[config.mk]
export PLATFORM = ihp-sg13g2
export DESIGN_NAME = max_pool1
export DESIGN_NICKNAME = d
export VERILOG_FILES = /design/src/rtl/max_pool1_pkg.sv /design/src/rtl/max_pool1_row_buffer.sv /design/src/rtl/max_pool1.sv
export SDC_FILE = /design/constraint.sdc
export NUM_CORES = 1
export LEC_CHECK = 0
export BUFFER_PORTS_ARGS = -buffer_cell sg13g2_buf_2
export CORE_MARGIN = 20
export CORE_UTILIZATION = 44
export DETAILED_ROUTE_END_ITERATION = 8
export PLACE_DENSITY_LB_ADDON = 0.08
export SLEW_MARGIN = 20
export SYNTH_ARGS = -nofsm -noshare
export SYNTH_HDL_FRONTEND = slang
export SYNTH_SLANG_ARGS = --single-unit
[constraint.sdc]
create_clock -name clk -period 3.67 [get_ports clk]
set_input_delay 0.1835 -clock clk [delete_from_list [all_inputs] [get_ports clk]]
set_output_delay 0.1835 -clock clk [all_outputs]
set_load 0.02 [all_outputs]
[src/rtl/max_pool1_pkg.sv]
// Shared sizing constants for the first pooling stage, kept in step with the
// conv1 output word width.
package max_pool1_pkg;

  localparam int CONV1_OUT_W  = 32;
  localparam int POOL1_IN_W   = 21;
  localparam int POOL1_OUT_W  = POOL1_IN_W / 2;
  localparam int POOL1_DATA_W = CONV1_OUT_W;

endpackage

[src/rtl/max_pool1_row_buffer.sv]
// Holds the horizontal maxima of the top row of each 2x2 window until the
// bottom row arrives. Synchronous write, asynchronous read.
module max_pool1_row_buffer #(
  parameter int DEPTH  = 10,
  parameter int DATA_W = 32,
  parameter int AW     = $clog2(DEPTH)
) (
  input  logic              clk,
  input  logic              rst_n,
  input  logic              wr_en,
  input  logic [AW-1:0]     wr_addr,
  input  logic [DATA_W-1:0] wr_data,
  input  logic [AW-1:0]     rd_addr,
  output logic [DATA_W-1:0] rd_data
);

  logic [DATA_W-1:0] mem [DEPTH];

  always_ff @(posedge clk or negedge rst_n) begin
    if (!rst_n) begin
      for (int i = 0; i < DEPTH; i++) mem[i] <= '0;
    end else if (wr_en) begin
      mem[wr_addr] <= wr_data;
    end
  end

  assign rd_data = mem[rd_addr];

endmodule

[src/rtl/max_pool1.sv]
// 2x2 stride-2 max pooling over a raster-order stream; odd trailing row and
// column are consumed but never contribute to an output.
module max_pool1
  import max_pool1_pkg::*;
#(
  parameter int IN_WIDTH = POOL1_IN_W,
  parameter int DATA_W   = POOL1_DATA_W
) (
  input  logic              clk,
  input  logic              rst_n,
  input  logic [DATA_W-1:0] pool_data_in,
  input  logic              pool_data_in_valid,
  input  logic              img_in_en,
  output logic [DATA_W-1:0] pool_data_out,
  output logic              pool_data_out_valid,
  output logic              pool_frame_done
);

  localparam int OUT_WIDTH = IN_WIDTH / 2;
  localparam int CW        = $clog2(IN_WIDTH);
  localparam int AW        = $clog2(OUT_WIDTH);
  localparam logic [CW-1:0] POOL_LIM = CW'(2 * OUT_WIDTH);
  localparam logic [CW-1:0] LAST_WIN = CW'(2 * OUT_WIDTH - 1);
  localparam logic [CW-1:0] LAST_PIX = CW'(IN_WIDTH - 1);

  logic [CW-1:0]     col_cnt, row_cnt;
  logic [DATA_W-1:0] hold, hmax, rb_data, vmax;
  logic              acc, col_in, row_in, pair_done, rb_wr, emit;
  logic [AW-1:0]     rb_addr;

  // Valid/no-ready contract: a word moves only when pool_data_in_valid and
  // img_in_en are both high; each output strobe lasts one cycle and must be taken.
  assign acc       = pool_data_in_valid & img_in_en;
  assign col_in    = col_cnt < POOL_LIM;
  assign row_in    = row_cnt < POOL_LIM;
  assign pair_done = acc & col_in & col_cnt[0];
  assign rb_wr     = pair_done & row_in & ~row_cnt[0];
  assign emit      = pair_done & row_in & row_cnt[0];
  assign rb_addr   = AW'(col_cnt >> 1);
  assign hmax      = (pool_data_in > hold) ? pool_data_in : hold;
  assign vmax      = (rb_data > hmax) ? rb_data : hmax;

  max_pool1_row_buffer #(
    .DEPTH  (OUT_WIDTH),
    .DATA_W (DATA_W),
    .AW     (AW)
  ) u_row_buffer (
    .clk     (clk),
    .rst_n   (rst_n),
    .wr_en   (rb_wr),
    .wr_addr (rb_addr),
    .wr_data (hmax),
    .rd_addr (rb_addr),
    .rd_data (rb_data)
  );

  always_ff @(posedge clk or negedge rst_n) begin
    if (!rst_n) begin
      col_cnt             <= '0;
      row_cnt             <= '0;
      hold                <= '0;
      pool_data_out       <= '0;
      pool_data_out_valid <= 1'b0;
      pool_frame_done     <= 1'b0;
    end else begin
      pool_data_out_valid <= 1'b0;
      pool_frame_done     <= 1'b0;
      if (!img_in_en) begin
        col_cnt <= '0;
        row_cnt <= '0;
      end else if (pool_data_in_valid) begin
        if (col_cnt == LAST_PIX) begin
          col_cnt <= '0;
          row_cnt <= (row_cnt == LAST_PIX) ? '0 : row_cnt + 1'b1;
        end else begin
          col_cnt <= col_cnt + 1'b1;
        end
        if (col_in && !col_cnt[0]) hold <= pool_data_in;
        if (emit) begin
          pool_data_out       <= vmax;
          pool_data_out_valid <= 1'b1;
          pool_frame_done     <= (row_cnt == LAST_WIN) && (col_cnt == LAST_WIN);
        end
      end
    end
  end

endmodule
* Yosys cells after proc, flatten, opt, wreduce, memory -nomap -nowiden
Cells that the tools add are included.
** Cells by class
- Add/subtract/negate cells :: 2
- $lt $le $gt $ge :: 6
- Eq/ne operators :: 6
- Muxes and demuxes :: 21
- Bitwise gates (word level) :: 8
- Reduce and logical (&&, ||, !) cells :: 7
** Operators with widths (number)
- bitwise mux 320 bit :: 1
- 2-to-1 mux 32 bit :: 5
- binary-select mux 32 bit (select 4 bit) :: 1
- demux 32 bit (select 4 bit) :: 1
- > comparator 32 bit :: 2
- 2-to-1 mux 5 bit :: 7
- equality test 5 bit, second input constant :: 4
- adder 5 x 1 -> 5 bit, second input constant :: 2
- less-than comparator 5 bit, second input constant :: 2
- AND 1 bit :: 6
- 2-to-1 mux 1 bit :: 6
- AND reduction 3 bit :: 2
- greater-or-equal comparator 5 bit, second input constant :: 1
- less-than comparator 5 x 1 -> 1 bit, second input constant :: 1
- NOT 4 -> 5 bit :: 1
- logical AND 1 bit :: 3
- inequality test 2 x 1 -> 1 bit, second input constant :: 1
- inequality test 2 bit, second input constant :: 1
- AND reduction 2 bit :: 1
- logical NOT 1 bit :: 1
- NOT 1 bit :: 1
** Word-level totals
- Bits in registers :: 396
- Input port bits :: 36
- Output and inout port bits :: 34
- Word-level logic and storage cells :: 66

* Depth between registers and ports, before layout
Gate-level depths: netlist of run 1.
- Depth after elaboration :: 8
- Depth in mapped cells :: 22
- Depth with buffers taken out :: 14

* By module
From an unflattened synthesis of run 1, not the netlist that was laid out.
** Second synthesis, totals
- Cells, all modules :: 1948
- Area, all modules :: 39389.5 sq um
** By module, submodules not included
- max_pool1_row_buffer :: times used 1, cells each 1049, area an instance 27339.4 sq um, seq. area each 15676.4 sq um
- max_pool1 :: times used 1, cells each 899, area an instance 12050.1 sq um, seq. area each 3723.1 sq um

* Least setup slack after synthesis of run 1
Ideal clock, no wire load.
- Path type :: flip-flop to flip-flop
- Start :: register hold[19]
- End :: register pool_data_out[22]
- Library setup time :: 120 ps
- Data arrival time :: 2494 ps
- Required time :: 3550 ps
- Setup slack :: 1056 ps
- Stages on the path, launching flop included :: 21
- Buffers on the path :: 6
- Clock period less this slack :: 2614 ps
- Cells stage by stage :: dfrbpq_1 > buf_8 > or2_1 > a221oi_1 > and4_1 > buf_4 > nand3_1 > a21o_2 > and4_2 > buf_8 > nor2_2 > buf_8 > mux2_1 > nor4_2 > nand4_1 > nor4_2 > nor4_2 > buf_16 > buf_16 > or4_1 > nand3_1
** Between the ends
- Cells in the longest elaborated chain, start to end :: 4
** Ends and longest elaborated chain
- from (decl) :: RTL line max_pool1.sv:27 : logic [DATA_W-1:0] hold, hmax, rb_data, vmax;
- from (signal assigned) :: RTL line max_pool1.sv:78 : if (col_in && !col_cnt[0]) hold <= pool_data_in;
- > comparator 32 bit :: RTL line max_pool1.sv:40 : assign hmax = (pool_data_in > hold) ? pool_data_in : hold;
- 2-to-1 mux 32 bit * :: RTL line max_pool1.sv:40
- > comparator 32 bit :: RTL line max_pool1.sv:41 : assign vmax = (rb_data > hmax) ? rb_data : hmax;
- 2-to-1 mux 32 bit * :: RTL line max_pool1.sv:41
- to (signal assigned) :: RTL line max_pool1.sv:80 : pool_data_out <= vmax;
- to (decl) :: RTL line max_pool1.sv:14 : output logic [DATA_W-1:0] pool_data_out,
Every way passes the cells marked *; elsewhere a longest branch is shown, timed or not.
A chain may end at the register's enable or synchronous reset.

* Final worst setup path of run 1
- Start :: register hold[30]
- End :: register pool_data_out[1]
The elaborated chain is that of the path after synthesis.

==> results of run 1 <==
==> worst max-delay path by stage <==
stage | depth (start not counted) | slack, ps | to | from
global placement | 18 | 300 | pool_data_out[1] | pool_data_in[29]
CTS | 17 | 190 | pool_data_out[13] | hold[30]
floorplan | 20 | 1060 | pool_data_out[22] | hold[19]
global route | 19 | 8 | pool_data_out[24] | col_cnt[2]
finish | 19 | 220 | pool_data_out[1] | hold[30]
detailed placement | 17 | 200 | pool_data_out[16] | hold[30]
==> tightest hold or removal path: stages <==
cell	delay [ps]
buf_2	70
inv_1	50
o21ai_1	60
==> layout by cell type (no fill, tap or decap), types with 61 or more instances in the layout <==
cell      Yosys  layout
inv_1        61      61
nand3_1      65      65
nand2_1      91      91
buf_2        55     101
o21ai_1     137     137
buf_1       171     332
buf_16       16      65
dfrbpq_1    396     396
a22oi_1     129     129
mux2_1      128     128
a21oi_1     374     374
nor2_1      434     434
==> registers in the layout, indices dropped and copies added, names as in the netlist <==
name / cells
col_cnt: 5
hold: 32
pool_data_out: 32
pool_data_out_valid: 1
pool_frame_done: 1
row_cnt: 5
u_row_buffer.mem: 320
==> cells by family (layout without fill, tap and decap cells) <==
logic type             after synthesis  count (layout)  synth area share, %
multiplexers                       132             132                 6.03
AND/OR/NAND/NOR                    817             817                 17.4
AO/OA/AOI/OAI                      696             696                 17.1
XOR/XNOR                            33              33                 1.20
flip-flops                         396             396                 48.7
buffers and inverters              352             568                 9.53
==> where the power goes <==
group / total [mW] / internal, mW / switching [mW]
clock: 3.91 / 2.57 / 1.33
sequential: 6.64 / 6.44 / 0.198
combinational: 2.34 / 0.876 / 1.46
total: 12.9 / 9.89 / 2.99
==> cell type report <==
class	count	area, um^2	share of cell area, %
timing repair buffer	441	3470	8.10
multi-input combinational	1678	16700	38.9
clock inverter	1	10.9	0.0254
sequential	396	19400	45.3
clock buffer	65	2950	6.89
inverter	61	332	0.775
==> timing repair <==
action	CTS	global route
setup buffers	0	7
hold buffers	0	0
resized for setup	0	2
setup endpoints to repair	0	21
==> routing by layer <==
metal   share of wire (%)  vias up  GRT usage, %
Metal1                  -     9112             -
Metal2                 49     8896          24.1
Metal3                 47      395          17.6
Metal4                3.5        4         0.265
Metal5             0.0064        -             0
==> results.md, run 1 <==
- Pre-CTS WS: 196 ps
- Crit path max-delay cell type: mux2_1
- PwrDens: 301 nW/um^2
- Tap Cells: 0
- Hold path startpoint: pool_data_in[23]
- Final Hold Viols: 0
- Wl on Metal2: 45,800 um
- Setup violators final: 0
- Required time of the critical path: 3840 ps
- WL final: 93,400 um
- Vias: between 15,000 and 20,000
- GRT Util Overall: approximately 10%
- Post-Syn Area: roughly 40,000 um^2
- HPWL Detailed: roughly 73,000 um
- Seq cells post-synth: just under 400
- Die Width: roughly 340 um
- Max frequency: 290 MHz
- # diodes: 0
- Rows: ~80
- Die Y-Extent: around 340 um
- Clock Sinks: 396
- Ys Warns: 1
- Fin worst setup slack: about 220 ps
- Drt drc: 0
- Area Overhead vs Synth: 7.43%
- Reg2reg path depth: 19
- RSZ-0062 raised after global routing: no
- Status: finished clean
- Bufs and invs on worst path: 6
- Synth cell types: 44
- Critical Path Start Type: flip-flop
- Io pins: 70
- H-Tree Level Count: 3
- Worst Hold End: hold[23]
- Final min period: 3450 ps
- Max Cap Viol: 0
- Clock buffer depth: 3
- Largest net degree at the start of global routing: 9
- Tcrit/Tclk final: between 90% and 100%
- First DRT Iteration DRCs: 1,013
- Post-synth top cells: nor2_1, dfrbpq_1, a21oi_1, buf_1, o21ai_1
- Worst Path Max Fanout: 8
- Worst r2r dst: pool_data_out[1]
- Most numerous cell in the Yosys netlist: nor2_1
- Wire length on Metal4: 3250 um
- Synth top area share: about 49%
- Routed Antenna Nets: 0
- Initial DRT Pass Iterations: 5
- Synth area leaders: dfrbpq_1, a21oi_1, nor2_1
- Total core area: just under 90,000 um^2
- Syn_area_per_cell: ~16 um^2
- Final net count: 2,673
- Clock Pin Slew Worst Setup and Hold Paths: around 30 ps
- Worst Hold Class: primary input to flip-flop
- R2R Setup Slk: ~220 ps
- Setup TNS Final: 0 ps
- CP Class: flip-flop to flip-flop
- Initial antenna violation count: 0
- First-pass GRT wire length: around 140,000 um
- Grt ovf: 0
- Sequential area share after synthesis: about half
- Non-Filler Instances: ~2,600
- Critical Path Sink Type: flip-flop
- Layout fillers: roughly 5,200
- GPL Wtd Cong: 0.494
- CP top delay family: simple AND/OR/NAND/NOR gates
- Top FF cell, synth: dfrbpq_1
- Max Transition Viols Final: 0
- VDD IR-drop max: ~4200 uV
- Max incr delay on CP: about 290 ps
- Worst-Margin Slew: between 600 and 700 ps
- Syn Inst Count: ~2,400
- Die area: roughly 120,000 um^2
- Clock Skew: between 10 and 15 ps
- Placed insts: approximately 2,600
- Worst-path cell chain: xnor2_1 > nand4_1 > nor4_2 > buf_2 > buf_1 > nand3_1 > buf_1 > nand4_1 > nand2_2 > buf_1 > mux2_1 > o21ai_1 > or4_1 > nor4_2 > a21oi_2 > buf_2 > buf_1 > or4_2 > nand3_1
- FF-to-FF Start: hold[30]
- Port buffer count: 69
- Initial Util: between 40% and 50%
- Utilization after layout: between 40% and 50%
- Via/cell ratio: between 6 and 7
- Pleak: 3090 nW
- Hold_ws: 105 ps
- Pins over their fanout limit: 0
- Vias in the first global route: roughly 19,000
- Average wire per cell in the routed design: roughly 35 um
- Share of cells above drive strength 1: just under 8%
- Cell taking the most area after synthesis: dfrbpq_1
- CTS buffer count: 59
- Worst Hold Depth: 3
- CP most frequent cell: buf_1
- Total chip power: 12.9 mW
- Clock Latency Late Sink: 300 ps
- Mapped Nets: about 2,500
- Post-placement cell area: 39,800 um^2
- Metal3 WL: about 44,000 um
- Root Buffer: buf_16
- Critical Path AT: 3610 ps
- Slew headroom: between 70% and 80%
- TritonCTS clock tree: done
- Fin area: approximately 43,000 um^2
No activity file was read; power rests on OpenSTA's default activity.
==> run 2, diff against run 1 <==
GPL_TIMING_DRIVEN = 0   (was unset)
SKIP_CTS_REPAIR_TIMING = 1   (was unset)
==> results.md, run 2 (synthesized netlist as in run 1, its figures left out) <==
- Final net count: 2,840 (+6.2%)
- Worst-Margin Slew: 491 ps (-197 ps)
- CP Class: flip-flop to flip-flop
- Max frequency: 283 MHz (-2.4%)
- Clock Sinks: 396 (unchanged)
- CTS buffer count: 59 (unchanged)
- Post-placement cell area: 42,200 um^2 (+6.0%)
- Drt drc: 0 (unchanged)
- First-pass GRT wire length: 158,000 um (+13%)
- Initial antenna violation count: 0 (unchanged)
- Critical Path Start Type: flip-flop
- Utilization after layout: 51.2% (+2.9 points)
- Routed Antenna Nets: 0 (unchanged)
- Clock Latency Late Sink: 290 ps (about the same)
- Setup TNS Final: 0 ps (unchanged)
- Average wire per cell in the routed design: 39.6 um (+12%)
- Vias: 20,000 (+8.5%)
- VDD IR-drop max: 5330 uV (+26%)
- Initial DRT Pass Iterations: 5 (unchanged)
- Hold_ws: 93.0 ps (-12.4 ps)
- Clock buffer depth: 3 (unchanged)
- Tcrit/Tclk final: 96.2% (+2.3 points)
- Critical Path AT: 3690 ps (+80 ps)
- Final min period: 3530 ps (+84.6 ps)
- Initial Util: 45.0% (unchanged)
- Tap Cells: 0 (unchanged)
- Io pins: 70 (unchanged)
- Slew headroom: 80.4% (+7.8 points)
- Largest net degree at the start of global routing: 9 (unchanged)
- Status: finished clean
- GRT Util Overall: 12.1% (+1.8 points)
- Die area: 116,000 um^2 (unchanged)
- Largest register FFs: 320 (unchanged)
- First DRT Iteration DRCs: 1,347 (+33%)
- HPWL Detailed: 90,500 um (+24%)
- PwrDens: 299 nW/um^2 (-0.65%)
- Worst Path Max Fanout: 8 (unchanged)
- Final Hold Viols: 0 (unchanged)
- Total core area: 88,600 um^2 (unchanged)
- H-Tree Level Count: 3 (unchanged)
- Port buffer count: 48 (-30%)
- Non-Filler Instances: 2,809 (+6.3%)
- Pre-CTS WS: -559 ps (-755 ps)
- Pins over their fanout limit: 0 (unchanged)
- Die Width: 341 um (unchanged)
- R2R Setup Slk: 140 ps (-80 ps)
- Placed insts: 2,733 (+6.4%)
- Critical Path Sink Type: flip-flop
- Global Route Metal2 Usage: 29.5% (+5.4 points)
- Pleak: 2990 nW (-3.2%)
- Grt peak-use layer: Metal2
- Share of cells above drive strength 1: 10.9% (+3.2 points)
- Max Cap Viol: 0 (unchanged)
- Via/cell ratio: 7.11 (+2.1%)
- Required time of the critical path: 3830 ps (about the same)
- TritonCTS clock tree: done
- Clock Skew: 7.57 ps (-2.79 ps)
- Top Registers: u_row_buffer.mem: 320 flops, hold: 32 flops, pool_data_out: 32 flops
- Max Transition Viols Final: 0 (unchanged)
- Root Buffer: buf_16
- Clock Pin Slew Worst Setup and Hold Paths: 30 ps (about the same)
- Die Y-Extent: 341 um (unchanged)
- WL final: 111,000 um (+19%)
- Total chip power: 13.6 mW (+5.3%)
- Fin worst setup slack: 139 ps (-84.6 ps)
- Fin area: 45,400 um^2 (+6.0%)
- Metal3 usage: 19.0% (+1.4 points)
- Leading cell type in the layout, fill and taps excluded: nor2_1
- GRT Metal4 Usage: 1.21% (+0.94 points)
- # diodes: 0 (unchanged)
- Setup violators final: 0 (unchanged)
- Most flop-heavy register: u_row_buffer.mem
- Vias in the first global route: 19,900 (+6.0%)
- Most frequent cells in the layout: nor2_1, buf_1, dfrbpq_1
- GPL Wtd Cong: 0.500 (+1.1%)
- Rows: 78 (unchanged)
- Area Overhead vs Synth: 13.9%
- Worst Hold Class: primary input to flip-flop
- Grt ovf: 0 (unchanged)
run 2: cell count changes in the layout (fill, tap and decap cells not counted), sizes merged:
cell  previous run  this run
buf            506       673
run 2: report_power, final:
part | internal [mW] | switching [mW]
sequential | 6.44 | 0.166
combinational | 1.28 | 1.75
clock | 2.57 | 1.35
total | 10.3 | 3.27
run 2: worst paths after layout:
check                                       start                    end  cells after the start
worst max-delay path                     hold[19]      pool_data_out[27]                     25
worst min-delay path             pool_data_in[20]               hold[20]                      2
worst max register to register           hold[19]      pool_data_out[27]                     25
worst min register to register  pool_data_out[31]      pool_data_out[31]                      2
max in group asynchronous                   rst_n   u_row_buffer.mem[90]                      6
min in group asynchronous                   rst_n  u_row_buffer.mem[242]                      3
run 2: final cells by class:
| class | instances | area (um^2) |
|---|---|---|
| multi-input cells | 1678 | 16700 |
| plain buffers | 290 | 3460 |
| inverters | 61 | 334 |
| repair buffers | 318 | 2510 |
| clock buffers | 65 | 2950 |
| clock inverters | 1 | 10.9 |
| flip-flops and latches | 396 | 19400 |
| fillers | 5017 | 43200 |
run 2: per-layer routing:
metal / vias to the layer above / wire, um
Metal4: 16 / 8310
Metal5: - / 107
Metal1: 9487 / -
Metal3: 823 / 48700
Metal2: 9652 / 54200
run 2: critical path: stages (launching register included):
cell	delay, ps
dfrbpq_1	180
buf_8	80
or2_1	110
a221oi_1	220
buf_1	120
and4_1	160
buf_4	100
nand3_1	80
a21o_2	160
and4_2	120
buf_8	90
nor2_2	60
buf_8	90
buf_4	170
buf_16	110
buf_4	130
mux2_1	130
nand4_1	160
or4_1	270
nor4_2	130
and2_2	150
buf_8	110
buf_8	80
buf_1	160
or4_1	150
nand3_1	90
